**src/rtl/meter_display_if.sv**
```systemverilog
// Display-side bus of meter_display: binary count in, seven-segment drive and busy out.
interface meter_display_if;
    logic [15:0] count;
    logic [6:0]  seg;
    logic [3:0]  an;
    logic        dp;
    logic        busy;

    modport master (output count, input seg, input an, input dp, input busy);
    modport slave  (input count, output seg, output an, output dp, output busy);
endinterface

```
**src/rtl/meter_display.sv**
```systemverilog
// Parking-meter display: sequential double-dabble BCD conversion, 4-digit muxed seven-segment drive, low-time blink.
// Optional build macro LEADING_ZERO_BLANK_EN blanks leading-zero digits above the ones digit.
module meter_display #(
    parameter int REFRESH_COUNT  = 100000,
    parameter int HALF_SEC_COUNT = 50000000,
    parameter int LOW_THRESHOLD  = 200
) (
    input  logic            clk,
    input  logic            reset,
    meter_display_if.slave  bus
);
    localparam int RW = (REFRESH_COUNT  > 1) ? $clog2(REFRESH_COUNT)  : 1;
    localparam int HW = (HALF_SEC_COUNT > 1) ? $clog2(HALF_SEC_COUNT) : 1;
    localparam logic [RW-1:0] REFRESH_LAST = RW'(REFRESH_COUNT - 1);
    localparam logic [HW-1:0] HALF_LAST    = HW'(HALF_SEC_COUNT - 1);
    localparam logic [15:0]   LOW_T        = 16'(LOW_THRESHOLD);

    typedef enum logic [1:0] {S_IDLE, S_SHIFT, S_DONE} state_t;

    state_t      r_state, w_state_nxt;
    logic [15:0] r_bin, w_bin_nxt;
    logic [15:0] r_scratch, w_scratch_nxt;
    logic [3:0]  r_iter, w_iter_nxt;
    logic        r_cap_zero, w_cap_zero_nxt;
    logic        r_cap_low, w_cap_low_nxt;
    logic        w_load;
    logic [15:0] r_bcd_q;
    logic        r_zero, r_low;

    logic [15:0] w_sat;
    logic [15:0] w_adj;

    logic [RW-1:0] r_refresh;
    logic [1:0]    r_idx;
    logic [HW-1:0] r_half;
    logic [1:0]    r_phase;

    logic [3:0] w_nib;
    logic [6:0] w_seg;
    logic       w_vis;
    logic       w_lead_zero;
    logic [3:0] r_an;
    logic [6:0] r_seg;

    assign w_sat = (bus.count > 16'd9999) ? 16'd9999 : bus.count;

    always_comb begin
        w_adj = r_scratch;
        for (int i = 0; i < 4; i++) begin
            if (r_scratch[i*4 +: 4] >= 4'd5)
                w_adj[i*4 +: 4] = r_scratch[i*4 +: 4] + 4'd3;
        end
    end

    always_comb begin
        w_state_nxt    = r_state;
        w_bin_nxt      = r_bin;
        w_scratch_nxt  = r_scratch;
        w_iter_nxt     = r_iter;
        w_cap_zero_nxt = r_cap_zero;
        w_cap_low_nxt  = r_cap_low;
        w_load         = 1'b0;
        case (r_state)
            S_IDLE: begin
                w_bin_nxt      = w_sat;
                w_scratch_nxt  = 16'h0000;
                w_iter_nxt     = 4'd0;
                w_cap_zero_nxt = (w_sat == 16'd0);
                w_cap_low_nxt  = (w_sat != 16'd0) && (w_sat < LOW_T);
                w_state_nxt    = S_SHIFT;
            end
            S_SHIFT: begin
                {w_scratch_nxt, w_bin_nxt} = {w_adj[14:0], r_bin, 1'b0};
                w_iter_nxt = r_iter + 4'd1;
                if (r_iter == 4'd15)
                    w_state_nxt = S_DONE;
            end
            S_DONE: begin
                w_load      = 1'b1;
                w_state_nxt = S_IDLE;
            end
            default: w_state_nxt = S_IDLE;
        endcase
    end

    always_ff @(posedge clk) begin
        if (reset) begin
            r_state    <= S_IDLE;
            r_bin      <= 16'h0000;
            r_scratch  <= 16'h0000;
            r_iter     <= 4'd0;
            r_cap_zero <= 1'b0;
            r_cap_low  <= 1'b0;
        end else begin
            r_state    <= w_state_nxt;
            r_bin      <= w_bin_nxt;
            r_scratch  <= w_scratch_nxt;
            r_iter     <= w_iter_nxt;
            r_cap_zero <= w_cap_zero_nxt;
            r_cap_low  <= w_cap_low_nxt;
        end
    end

    // Blink status travels with the value it was computed from, so digits and blink never disagree.
    always_ff @(posedge clk) begin
        if (reset) begin
            r_bcd_q <= 16'h0000;
            r_zero  <= 1'b0;
            r_low   <= 1'b0;
        end else if (w_load) begin
            r_bcd_q <= r_scratch;
            r_zero  <= r_cap_zero;
            r_low   <= r_cap_low;
        end
    end

    always_ff @(posedge clk) begin
        if (reset) begin
            r_refresh <= '0;
            r_idx     <= 2'd0;
        end else if (r_refresh == REFRESH_LAST) begin
            r_refresh <= '0;
            r_idx     <= r_idx + 2'd1;
        end else begin
            r_refresh <= r_refresh + 1'b1;
        end
    end

    always_ff @(posedge clk) begin
        if (reset) begin
            r_half  <= '0;
            r_phase <= 2'd0;
        end else if (r_half == HALF_LAST) begin
            r_half  <= '0;
            r_phase <= r_phase + 2'd1;
        end else begin
            r_half  <= r_half + 1'b1;
        end
    end

    assign w_nib = r_bcd_q[{r_idx, 2'b00} +: 4];

    always_comb begin
        w_seg = 7'h7F;
        case (w_nib)
            4'd0: w_seg = 7'h40;
            4'd1: w_seg = 7'h79;
            4'd2: w_seg = 7'h24;
            4'd3: w_seg = 7'h30;
            4'd4: w_seg = 7'h19;
            4'd5: w_seg = 7'h12;
            4'd6: w_seg = 7'h02;
            4'd7: w_seg = 7'h78;
            4'd8: w_seg = 7'h00;
            4'd9: w_seg = 7'h10;
            default: w_seg = 7'h7F;
        endcase
    end

    always_comb begin
        w_vis = 1'b1;
        if (r_zero)
            w_vis = ~r_phase[0];
        else if (r_low)
            w_vis = ~r_phase[1];
    end

`ifdef LEADING_ZERO_BLANK_EN
    // A digit is a leading zero when it and every digit above it are zero; the ones digit always shows.
    always_comb begin
        w_lead_zero = 1'b0;
        case (r_idx)
            2'd1: w_lead_zero = (r_bcd_q[15:4]  == 12'h000);
            2'd2: w_lead_zero = (r_bcd_q[15:8]  == 8'h00);
            2'd3: w_lead_zero = (r_bcd_q[15:12] == 4'h0);
            default: w_lead_zero = 1'b0;
        endcase
    end
`else
    assign w_lead_zero = 1'b0;
`endif

    always_ff @(posedge clk) begin
        if (reset) begin
            r_an  <= 4'b1111;
            r_seg <= 7'h7F;
        end else if (!w_vis) begin
            r_an  <= 4'b1111;
            r_seg <= 7'h7F;
        end else begin
            r_an  <= ~(4'b0001 << r_idx);
            r_seg <= w_lead_zero ? 7'h7F : w_seg;
        end
    end

    assign bus.an   = r_an;
    assign bus.seg  = r_seg;
    assign bus.dp   = 1'b1;
    assign bus.busy = (r_state != S_IDLE);
endmodule

```
**src/flat_wrapper.sv**
```systemverilog
// flat-port wrapper written by rule: the top's interface ports become plain ports
module meter_display_flat 
#(
    parameter int REFRESH_COUNT  = 100000,
    parameter int HALF_SEC_COUNT = 50000000,
    parameter int LOW_THRESHOLD  = 200
)
  (clk, reset, bus_count, bus_seg, bus_an, bus_dp, bus_busy);
  meter_display_if bus_i ();
  input  logic clk;
  input  logic reset;
  input wire logic [$bits(bus_i.count)-1:0] bus_count;
  output wire logic [$bits(bus_i.seg)-1:0] bus_seg;
  output wire logic [$bits(bus_i.an)-1:0] bus_an;
  output wire logic [$bits(bus_i.dp)-1:0] bus_dp;
  output wire logic [$bits(bus_i.busy)-1:0] bus_busy;
  assign bus_i.count = bus_count;
  assign bus_seg = bus_i.seg;
  assign bus_an = bus_i.an;
  assign bus_dp = bus_i.dp;
  assign bus_busy = bus_i.busy;
  meter_display #(.REFRESH_COUNT(REFRESH_COUNT), .HALF_SEC_COUNT(HALF_SEC_COUNT), .LOW_THRESHOLD(LOW_THRESHOLD)) u_core (.clk(clk), .reset(reset), .bus(bus_i));
endmodule
```
**config.mk**
```make
export PLATFORM = asap7
export DESIGN_NAME = meter_display_flat
export DESIGN_NICKNAME = d
export VERILOG_FILES = /design/src/rtl/meter_display_if.sv /design/src/rtl/meter_display.sv /design/src/flat_wrapper.sv
export SDC_FILE = /design/constraint.sdc
export NUM_CORES = 1
export LEC_CHECK = 0
export ABC_CLOCK_PERIOD_IN_PS = 590
export BUFFER_PORTS_ARGS = -buffer_cell BUFx4_ASAP7_75t_R
export CAP_MARGIN = 20
export CORE_MARGIN = 1.2
export CORE_UTILIZATION = 36
export CORNER = WC
export DETAILED_ROUTE_END_ITERATION = 16
export GPL_TIMING_DRIVEN = 1
export SETUP_SLACK_MARGIN = 20.0
export SYNTH_ARGS = -nofsm -noshare
export SYNTH_HDL_FRONTEND = slang
export SYNTH_SLANG_ARGS = --single-unit
export TNS_END_PERCENT = 1
```
**constraint.sdc**
```tcl
# times in ps, capacitances in fF
create_clock -name clk -period 590 [get_ports clk]
set_clock_uncertainty 15 [all_clocks]
set_input_delay 88.5 -clock clk [delete_from_list [all_inputs] [get_ports clk]]
set_output_delay 88.5 -clock clk [all_outputs]
set_load 2 [all_outputs]
```
Yosys cells after proc, flatten, opt, wreduce, memory -nomap -nowiden
Memories as Yosys holds them, arrays and structs flattened. A register that Yosys moved wholly into a read port is not among the register bits.
Index checks and enable logic that the tools add are counted.
- flip-flop bits (word level): 109
- latch bits: 0
- memory bits (writable): 0
- ROM bits: 112
- bits of input ports: 18
- memories kept: 1
- memories (name ; depth ; width ; read ports ; clocked after Yosys merged registers in ; wr ports ; line ; RTL):
    (no name shown) ; 16 ; 7 ; 1 ; 1 ; 0 ; meter_display.sv:145 ; case (w_nib)
- add/subtract/negate cells: 9
- $mul: 0
- divide/modulo/power cells: 0
- magnitude comparators: 6
- eq/ne operators: 6
- shifts and indexed selects: 2
- muxes and demuxes: 13
- bitwise logic cells: 4
- reductions and logical operators: 9
- operator list (cell ; number):
    one-hot mux 16 bit (2 select lines) ; 2
    adder 26 x 1 -> 26 bit, second input constant ; 1
    == test 26 bit, second input constant ; 1
    adder 17 x 1 -> 17 bit, second input constant ; 1
    == test 17 bit, second input constant ; 1
    greater-or-equal comparator 4 x 3 -> 1 bit, second input constant ; 4
    > comparator 16 x 14 -> 1 bit, second input constant ; 1
    logical NOT 16 bit ; 1
    < comparator 16 x 8 -> 1 bit, second input constant ; 1
    2-to-1 mux 16 bit ; 1
    nonzero test 16 bit ; 1
    variable part select 16 x 5 -> 4 bit ; 1
    adder 4 x 2 -> 4 bit, second input constant ; 3
    2-to-1 mux 4 bit ; 3
    one-hot mux 4 bit (2 select lines) ; 1
    OR reduction 2 bit ; 3
    adder 2 x 1 -> 2 bit, second input constant ; 2
    adder 4 x 1 -> 4 bit, second input constant ; 1
    == test 4 bit, second input constant ; 1
    NOT 4 bit ; 1
    one-hot mux 2 bit (2 select lines) ; 1
    nonzero test 2 bit ; 2
    << shifter 1 x 2 -> 4 bit, first input constant ; 1
    adder 3 x 2 -> 3 bit, second input constant ; 1
    9 further kinds ; 13

Longest topological paths before layout
Gate-level depths: netlist of the first run.
- depth in word-level cells: 5
- depth in mapped cells: 7
- gate-level depth less buffers: 5

Worst setup path before layout of the first run
No wires, ideal clock.
- path kind: reg-to-reg
- from: register u_core.r_half[0]
- to: register u_core.r_half[19]
- library setup time: 27.6 ps
- arrival: 447.9 ps
- setup slack: 99.5 ps
- cell stages (with the launch flop): 8
- buffers on the path: 2
- path through: DFFHQNx1 OR4x1 BUFx6f OR3x1 BUFx6f OR5x1 XOR2x2 AND2x4
- longest elaborated chain between the ends: 2
- RTL lines (what ; line ; RTL):
    start, declared ; meter_display.sv:35 ; logic [HW-1:0] r_half;
    start signal, assigned ; meter_display.sv:137 ; r_half <= r_half + 1'b1;
    branches (longest 2 deep; another with adder 26 x 1 -> 26 bit) ; n/a ;
Parallel ways; which one is timed is not known.
A chain may end at the register's enable or synchronous reset.

Final worst setup path of the first run
- from: register u_core.r_state[1]
- to: output port bus_busy
- longest elaborated chain between the ends: 1
- RTL lines (what ; line ; RTL):
    start, declared ; meter_display.sv:20 ; state_t r_state, w_state_nxt;
    start signal, assigned ; meter_display.sv:95 ; r_state <= w_state_nxt;
    nonzero test 2 bit ; meter_display.sv:199 ; assign bus.busy = (r_state != S_IDLE);
    end, declared ; flat_wrapper.sv:16 ; output wire logic [$bits(bus_i.busy)-1:0] bus_busy;
No other way between the ends.

==> results by group, run 1 <==
Status
  • Outcome: completed

Worst setup path
  • FF-to-FF Start: u_core.r_refresh[0]
  • CP max-delay cell: DFFHQNx2
  • Arrival time at the worst endpoint: 420 ps
  • Crit path max fanout: 42
  • Largest delay contributor family on the critical path: buffers and inverters
  • Crit-path cells: BUFx5 > NAND2x1 > BUFx4
  • Worst r2r path cells: 5
  • Reg2reg end: u_core.r_refresh[14]
  • CP Capture Type: output pin
  • Critical path class: reg2out
  • CP bufs+invs: 2
  • Reg2Reg Setup Slack: 82 ps
  • Startpoint Class: flip-flop
  • Worst path required time: 487 ps
  • Slowest stage delay, CP: 93 ps

Logic synthesis
  • Syn avg cell area: 0.1301 µm²
  • Synth Flop Type: DFFHQNx1
  • Top cells by count, synth: 116 x DFFHQNx1, 60 x NAND2x1, 58 x BUFx2
  • Synthesized netlist cell count: 644
  • Synth area leader: DFFHQNx1
  • Area fraction of the dominant cell type after synthesis: 0.4038
  • Ys async rst share: 0
  • Post-Syn Area: 83.78 µm²
  • Number of distinct library cells after synthesis: 32
  • Top cells by area, synth: DFFHQNx1 40%, NAND2x1 6.3%, BUFx2 5.0%
  • Sequential area share after synthesis: 0.4038
  • Most frequent cell after synthesis: DFFHQNx1
  • Yosys reg bits: 116
  • Syn_nets: 662
  • Synthesis Warnings: 1

Detailed routing
  • Routed Antenna Nets: 0
  • Total wire length: 1337 µm
  • First-pass detailed-route iteration total: 4
  • Via density: 6.967
  • Via Count: 5316
  • DR WL/cell: 1.752 µm
  • DRC: 0
  • DRT iter0 DRCs: 123

Floorplanning
  • Die width: 17.65 µm
  • Row count: 55
  • Core area: 225.3 µm²
  • I/O pins: 31
  • Initial Util: 0.3718
  • Die Span Y: 17.65 µm
  • Die Area: 311.7 µm²

STA
  • Count of pins over their slew limit: 0
  • Setup violations, final: 0
  • Max_slew headroom: 0.2313
  • Final min period: 523.6 ps
  • Worst Tran Pin Value: 246.0 ps
  • Final Hold Fails: 0
  • RSZ-0062 raised after global routing: no
  • Setup TNS: 0 ps
  • Max Freq: 1910 MHz
  • Tcrit/Tclk final: 0.8874

Placement
  • Input/output buffers: 29
  • Final Wtd Congestion: 0.5378
  • Post-DP HPWL: 937.5 µm

GRT
  • Grt total ovfl: 0
  • Vias in the first global route: 5073
  • Largest net degree at the start of global routing: 54
  • First-pass GRT wire length: 2312 µm
  • Tot GR Track Use: 0.05611

Final layout
  • Area grow syn2layout: 9.885%
  • Fraction of layout cells with a size suffix above 1: 0.3047
  • Ant diodes: 0
  • Nets: 658
  • Final core utilization: 0.4085

Clock network
  • CTS tree: done
  • Number of buffers created by CTS: 17
  • Setup repair bufs after CTS: 0
  • CTS Hold Buffers Added: 0
  • Skew-Pair Late Insertion Delay: 123 ps
  • Clock tree sinks: 116
  • Htree depth: 4
  • Reg clk slew, reported paths: 22 ps
  • Clock tree buffer depth: 2
  • Cts repair resizes: 0
  • Root Buffer: BUFx4

Min path
  • Hold path cells: 2
  • Hold Crit Endpoint: u_core.r_scratch[1]
  • Hold crit path type: in2reg
  • Worst Hold Launch: reset

Pwr
  • Pwr dens: 4812 nW/µm²
  • VDD IR-drop max: 0.002286 V
  • Pwr Total: 0.4430 mW
  • Static Leak: 1204 nW

Flow run
  • Max Cap Viol: 0
[area by class of cell]
| type | instances | area (µm²) |
|---|---|---|
| Timing Repair Buffer | 38 | 3.660 |
| Multi-Input combinational cell | 418 | 43.20 |
| Clock inverter | 7 | 0.5978 |
| Clock buffer | 25 | 5.395 |
| Tie cell | 1 | 0.04374 |
| Sequential cell | 116 | 33.84 |
| Inverter | 48 | 2.114 |
| Tap cell | 110 | 3.208 |
| Fill cell | 1076 | 133.3 |
[routing by layer]
layer  vias up  routed length, µm  global-route usage
M5           0                 22             0.01592
M7           -                  0                   0
M6           0                  0                   0
M1        2195                  -                   -
M2        2907                583              0.1290
M4          22                 92             0.02349
M3         192                638              0.1065
[cell families (layout without fill, tap and decap cells)]
kind of cell,after synthesis,after routing,share of synthesized area
AND/OR/NAND/NOR,250,250,0.2687
AO/OA/AOI/OAI,153,153,0.2182
flip-flops,116,116,0.4038
buffers and inverters,109,118,0.08006
XOR/XNOR,15,15,0.02872
other,1,1,0.0005221
[report_power, final]
group / total (mW) / internal (mW) / switching [mW]
logic: 0.0192 / 0.00943 / 0.00904
registers: 0.189 / 0.186 / 0.00253
clock network: 0.235 / 0.155 / 0.0795
total: 0.443 / 0.351 / 0.0911
[registers in the layout, summed over array words and instances (netlist names), 4 cells and up]
| register | count |
|---|---|
| u_core.bus.seg | 7 |
| u_core.bus.an | 4 |
| u_core.r_scratch | 16 |
| u_core.r_iter | 4 |
| u_core.r_half | 26 |
| u_core.r_refresh | 17 |
| u_core.r_bcd_q | 16 |
| u_core.r_bin | 16 |
[worst max-delay path by stage]
stage                        startpoint              endpoint  cells past startpoint
detailed placement  u_core.r_refresh[0]  u_core.r_refresh[14]                      5
CTS                   u_core.r_state[1]              bus_busy                      3
finish                u_core.r_state[1]              bus_busy                      3
global route          u_core.r_state[1]              bus_busy                      3
floorplan              u_core.r_half[0]     u_core.r_half[19]                      7
global placement    u_core.r_refresh[0]  u_core.r_refresh[14]                      5
[per-stage QoR]
step                      hold slack, ps  setup WS, ps  std cells  instance area (µm²)
after floorplan                    60.01         99.50        644                83.78
after global placement             63.19         96.04        731                86.07
after detailed placement           62.91         84.52        731                86.07
after CTS                          3.438         60.87        763                92.06
after global routing              0.3416         42.35        763                92.06
final                              5.069         66.44        763                92.06
[placed cells by master (no fill, tap or decap), types with 12 or more instances in the layout]
cell type	netlist	layout
AO21x1	33	33
NAND2x1	60	60
BUFx4	0	30
OAI22x1	14	14
AOI21x1	12	12
AND2x2	37	37
NOR2x1	25	25
OR2x2	16	16
OA211x2	31	31
DFFHQNx1	116	115
OAI21x1	24	24
OR3x1	42	42
AND3x1	39	39
BUFx10	0	18
INVx1	48	47
OA21x2	18	18
OR4x1	17	17
Note: power is estimated with default switching activity, not from simulation.
==> run 2, diff against run 1 <==
Settings changed: RECOVER_POWER from default to 50.
==> run 2 against run 1 <==
The flow now finishes with violations (slew limit). Largest cell class unchanged. Clock power barely moved. First-iteration DRC count did not move. Routed wire length did not move. Sequential share of layout area barely moved. Utilization barely moved. Highest routed layer unchanged. Via count did not move.
==> results by group, run 2 (same netlist as run 1, synthesis figures left out) <==
Status
  • Outcome: finished with violations
  • Failing checks: slew limit

Clock network
  • CTS tree: done
  • Clock tree buffer depth: 2 (unchanged)
  • Htree depth: 4 (unchanged)
  • Skew-Pair Late Insertion Delay: 123 ps (about the same)
  • Cts repair resizes: 0 (unchanged)
  • Clock tree sinks: 116 (unchanged)
  • Setup repair bufs after CTS: 0 (unchanged)
  • CTS Hold Buffers Added: 0 (unchanged)
  • Number of buffers created by CTS: 17 (unchanged)
  • Root Buffer: BUFx4
  • Reg clk slew, reported paths: 22 ps (about the same)

Floorplanning
  • Die width: 17.65 µm (unchanged)
  • Row count: 55 (unchanged)
  • Die Span Y: 17.65 µm (unchanged)
  • I/O pins: 31 (unchanged)
  • Core area: 225.3 µm² (unchanged)
  • Initial Util: 0.3718 (unchanged)
  • Die Area: 311.7 µm² (unchanged)

Detailed routing
  • Via density: 6.967 (unchanged)
  • First-pass detailed-route iteration total: 4 (unchanged)
  • DRT iter0 DRCs: 123 (unchanged)
  • DRC: 0 (unchanged)
  • DR WL/cell: 1.752 µm (unchanged)
  • Total wire length: 1337 µm (unchanged)
  • Routed Antenna Nets: 0 (unchanged)
  • Via Count: 5316 (unchanged)

STA
  • Setup TNS: 0 ps (unchanged)
  • Max Freq: 1910 MHz (unchanged)
  • Count of pins over their slew limit: 54 (+54)
  • Setup violations, final: 0 (unchanged)
  • RSZ-0062 raised after global routing: no
  • Final Hold Fails: 0 (unchanged)
  • Worst Tran Pin Value: 483.3 ps (+237.3 ps)
  • Tcrit/Tclk final: 0.8874 (about the same)
  • Final min period: 523.6 ps (+0.0004000 ps)
  • Max_slew headroom: -0.5104 (-0.7417)

Worst setup path
  • Reg2reg end: u_core.r_refresh[14]
  • FF-to-FF Start: u_core.r_refresh[0]
  • Reg2Reg Setup Slack: 82 ps (about the same)
  • CP Capture Type: output pin
  • Critical path class: reg2out
  • Arrival time at the worst endpoint: 420 ps (about the same)
  • Crit path max fanout: 42 (unchanged)
  • Startpoint Class: flip-flop
  • Worst path required time: 487 ps (about the same)
  • Worst r2r path cells: 5 (unchanged)

Pwr
  • Static Leak: 1203 nW (about the same)
  • VDD IR-drop max: 0.002286 V (about the same)
  • Logic gate share of total power: 0.044 (about the same)
  • Clock power share: 0.530 (about the same)
  • Pwr Total: 0.4430 mW (about the same)
  • Net Sw Frac: 0.2056 (about the same)
  • Int Power: 0.3508 mW (about the same)
  • Seq pwr share: 0.427 (about the same)
  • Pwr dens: 4815 nW/µm² (about the same)
  • Net load switching power: 0.09107 mW (about the same)

Min path
  • Hold path cells: 2 (unchanged)
  • Hold Crit Endpoint: u_core.r_scratch[1]
  • Worst Hold Launch: reset
  • Hold crit path type: in2reg

Placement
  • Placed cells: 731 (unchanged)
  • Input/output buffers: 29 (unchanged)
  • Post-DP HPWL: 937.5 µm (unchanged)
  • Final Wtd Congestion: 0.5378 (unchanged)

GRT
  • First-pass GRT wire length: 2312 µm (unchanged)
  • Tot GR Track Use: 0.05611 (unchanged)
  • Grt total ovfl: 0 (unchanged)
  • Vias in the first global route: 5073 (unchanged)
  • Largest net degree at the start of global routing: 54 (unchanged)

Final layout
  • Largest register by flop count: u_core.r_half
  • Most frequent cells in the layout: 115 x DFFHQNx1, 60 x NAND2x1, 48 x INVx1
  • Fraction of layout cells with a size suffix above 1: 0.3032 (-0.001531)
  • Fillers: 1076 (unchanged)
  • Largest regs: u_core.r_half x26, u_core.r_refresh x17
  • Nets: 658 (unchanged)
  • Post-route insts no fill: 763 (unchanged)
  • Most common cell after layout, fill and taps aside: DFFHQNx1
  • Final core utilization: 0.4083 (about the same)
  • Ant diodes: 0 (unchanged)
  • Area grow syn2layout: 9.833% (about the same)
  • Largest register FFs: 26 (unchanged)

Flow run
  • Max Cap Viol: 0 (unchanged)
==> run 2: critical path, cell delays in order (launching register included) <==
cell and delay, ps:
DFFHQNx2 93, BUFx5 80, NAND2x1 62, BUFx4 56
==> run 2: layout make-up <==
cell class / count / area, µm² / share of cell area
timing repair buffer: 38 / 3.630 / 0.03945
inverter: 48 / 2.100 / 0.02282
tap: 110 / 3.208 / 0.03486
multi-input combinational: 418 / 43.20 / 0.4695
tie: 1 / 0.04374 / 0.0004754
clock buffer: 25 / 5.395 / 0.05863
clock inverter: 7 / 0.5978 / 0.006497
sequential: 116 / 33.84 / 0.3678
==> run 2: through the flow <==
stage               instance area [µm²]  hold slack, ps  worst slack [ps]
global route                      92.01           15.13             42.35
CTS                               92.06           3.438             60.87
detailed placement                86.07           62.91             84.52
finish                            92.01           22.00             66.44
floorplan                         83.78           60.01             99.50
global placement                  86.07           63.19             96.04
==> run 2: worst max path at each step <==
stage | from | end | cells past startpoint
after floorplan | u_core.r_half[0] | u_core.r_half[19] | 7
after global placement | u_core.r_refresh[0] | u_core.r_refresh[14] | 5
after detailed placement | u_core.r_refresh[0] | u_core.r_refresh[14] | 5
after CTS | u_core.r_state[1] | bus_busy | 3
after global routing | u_core.r_state[1] | bus_busy | 3
final | u_core.r_state[1] | bus_busy | 3
==> run 2: power by group through the flow <==
| stage | sequential (mW) | clock (mW) | combinational [mW] |
|---|---|---|---|
| global route | 0.189 | 0.245 | 0.0203 |
| floorplan | 0.195 | 0 | 0.0146 |
| global placement | 0.195 | 0 | 0.0193 |
| finish | 0.189 | 0.235 | 0.0193 |
| detailed placement | 0.195 | 0 | 0.0194 |
| CTS | 0.189 | 0.238 | 0.0195 |
==> run 2: routing by layer <==
layer,vias to the layer above,global-route usage,share of wire,wire length [µm]
M7,-,0,0,0
M6,0,0,0,0
M5,0,0.01592,0.016,22
M4,22,0.02349,0.069,92
M3,192,0.1065,0.48,638
M2,2907,0.1290,0.44,583
M1,2195,-,-,-
==> run 3, diff against run 2 <==
==> constraint.sdc (replaced) <==
# times in ps, capacitances in fF
create_clock -name clk -period 590 [get_ports clk]
set_clock_uncertainty 15 [all_clocks]
set_input_delay 0 -clock clk [delete_from_list [all_inputs] [get_ports clk]]
set_output_delay 0 -clock clk [all_outputs]
set_load 2 [all_outputs]
==> run 3 against run 2 <==
The run now ends clean. Via count grew 4.1%. Count of clock-buffer cells in the layout unchanged. Clock power hardly changed. Register-to-register slack worse by 23 ps. Flip-flop and latch count unchanged.
==> results by group, run 3 (same netlist as run 1, synthesis figures left out) <==
Worst setup path
  • Startpoint Class: flip-flop
  • CP Capture Type: flip-flop
  • Arrival time at the worst endpoint: 628 ps (+208 ps)
  • Critical path class: reg2reg
  • CP max-delay cell: NAND2x1
  • Worst path required time: 687 ps (+201 ps)
  • Crit-path cells: BUFx2 > NAND2x1 > BUFx2 > OAI22x1 > AND2x2
  • Crit path max fanout: 42 (unchanged)
  • Slowest stage delay, CP: 135 ps (+43 ps)
  • Most common cell on crit path: BUFx2
  • Largest delay contributor family on the critical path: buffers and inverters
  • CP bufs+invs: 2 (unchanged)

Placement
  • Post-DP HPWL: 937.5 µm (unchanged)
  • Input/output buffers: 29 (unchanged)
  • Final Wtd Congestion: 0.5378 (unchanged)
  • Placed cells: 731 (unchanged)

Floorplanning
  • Core area: 225.3 µm² (unchanged)
  • I/O pins: 31 (unchanged)
  • Die Span Y: 17.65 µm (unchanged)
  • Die width: 17.65 µm (unchanged)
  • Row count: 55 (unchanged)
  • Initial Util: 0.3718 (unchanged)
  • Die Area: 311.7 µm² (unchanged)

Detailed routing
  • Via Count: 5535 (+4.1%)
  • DRT iter0 DRCs: 125 (+1.6%)
  • DRC: 0 (unchanged)
  • Via density: 6.859 (-1.6%)
  • First-pass detailed-route iteration total: 3 (-1)
  • Uppermost layer routed: M5
  • M3 WL: 671 µm (+5.2%)
  • Total wire length: 1379 µm (+3.1%)
  • Routed Antenna Nets: 0 (unchanged)
  • M2 layer wirelength in the final routing: 595 µm (+2.1%)
  • M4 wire length: 90 µm (-2.2%)
  • DR WL/cell: 1.709 µm (-2.5%)

GRT
  • Vias in the first global route: 5244 (+3.4%)
  • Largest net degree at the start of global routing: 54 (unchanged)
  • Grt total ovfl: 0 (unchanged)
  • Tot GR Track Use: 0.05761 (+0.001502)
  • First-pass GRT wire length: 2379 µm (+2.9%)

STA
  • Count of pins over their slew limit: 0 (-100%)
  • Max_slew headroom: 0.09730 (+0.6077)
  • Final min period: 530.4 ps (+6.855 ps)
  • Setup violations, final: 0 (unchanged)
  • Tcrit/Tclk final: 0.8990 (+0.01162)
  • Worst Tran Pin Value: 288.9 ps (-194.5 ps)
  • Max Freq: 1885 MHz (-1.3%)
  • Setup TNS: 0 ps (unchanged)
  • Final Hold Fails: 0 (unchanged)
  • RSZ-0062 raised after global routing: no
  • Hold slack: 6.816 ps (-15.18 ps)

Clock network
  • Setup repair bufs after CTS: 0 (unchanged)
  • CTS tree: done
  • Htree depth: 4 (unchanged)
  • Root Buffer: BUFx4
  • Clock tree sinks: 116 (unchanged)
  • Reg clk slew, reported paths: 23 ps (about the same)
  • Clock tree buffer depth: 2 (unchanged)
  • Number of buffers created by CTS: 17 (unchanged)
  • Skew-Pair Late Insertion Delay: 123 ps (about the same)

Final layout
  • Largest register FFs: 26 (unchanged)
  • Most common cell after layout, fill and taps aside: DFFHQNx1
  • Fraction of layout cells with a size suffix above 1: 0.3486 (+0.04542)
  • Nets: 702 (+6.7%)
  • Largest register by flop count: u_core.r_half
  • Largest regs: u_core.r_half x26, u_core.r_refresh x17
  • Ant diodes: 0 (unchanged)
  • Final core utilization: 0.4226 (+0.01423)
  • Post-route insts no fill: 807 (+5.8%)
  • Area grow syn2layout: 13.66%
  • Most frequent cells in the layout: 115 x DFFHQNx1, 60 x NAND2x1, 54 x BUFx2

Pwr
  • VDD IR-drop max: 0.002134 V (-6.6%)
  • Pwr dens: 4691 nW/µm² (-2.6%)
  • Static Leak: 1256 nW (+4.4%)

Flow run
  • Max Cap Viol: 0 (unchanged)

Status
  • Outcome: completed

Min path
  • Hold crit path type: in2reg
## run 3: changes by cell type in the layout (fill, tap and decap cells not counted), sizes merged
| cell | previous run | this run |
|---|---|---|
| BUF | 63 | 107 |
## run 3: power breakdown
part           leakage, nW  internal (mW)  total, mW  switching (mW)
Combinational          828         0.0119     0.0227         0.00989
Clock                  122          0.155      0.235          0.0798
Sequential             305          0.186      0.189         0.00253
Total                 1260          0.353      0.447          0.0923
## run 3: layout make-up
cell class / count / area (µm²)
well taps: 110 / 3.208
clock buffers: 25 / 5.395
inverters: 48 / 2.114
clock inverters: 7 / 0.5978
tie cells: 1 / 0.04374
fillers: 1076 / 130.1
flip-flops and latches: 116 / 33.84
repair buffers: 82 / 6.823
multi-input cells: 418 / 43.20
## run 3: repair_timing
action,in CTS,in global routing
gates resized for setup,0,0
endpoints found under the hold margin,48,0
hold buffers,44,0
## run 3: worst min-delay path: stages
cell	delay (ps)
BUFx2	19
BUFx4	31
BUFx2	25
OA211x2	35
OA21x2	29
## run 3: path summary, 6_finish.rpt
kind / start / end / slack (ps) / depth (start not counted)
hold / removal: bus_count[2] / u_core.r_bin[2] / 7 / 5
hold reg to reg: u_core.r_bin[13] / u_core.r_bin[14] / 58 / 1
setup reg to reg: u_core.r_state[1] / u_core.r_scratch[12] / 60 / 5
setup / recovery: u_core.r_state[1] / u_core.r_scratch[12] / 60 / 5
## run 3: metal layers
layer,vias to the layer above,global-route usage
M1,2283,-
M4,24,0.02273
M7,-,0
M6,0,0
M2,3024,0.1309
M3,204,0.1121
M5,0,0.01592
## run 3: through the flow
| step | setup slack, ps | power, mW | area [µm²] |
|---|---|---|---|
| 4_1_cts | 82.71 | 0.4499 | 95.27 |
| 3_5_place_dp | 84.52 | 0.2144 | 86.07 |
| 2_1_floorplan | 99.50 | 0.2093 | 83.78 |
| 5_1_grt | 35.83 | 0.4581 | 95.22 |
| 3_3_place_gp | 96.04 | 0.2141 | 86.07 |
| 6_report | 59.58 | 0.4467 | 95.22 |
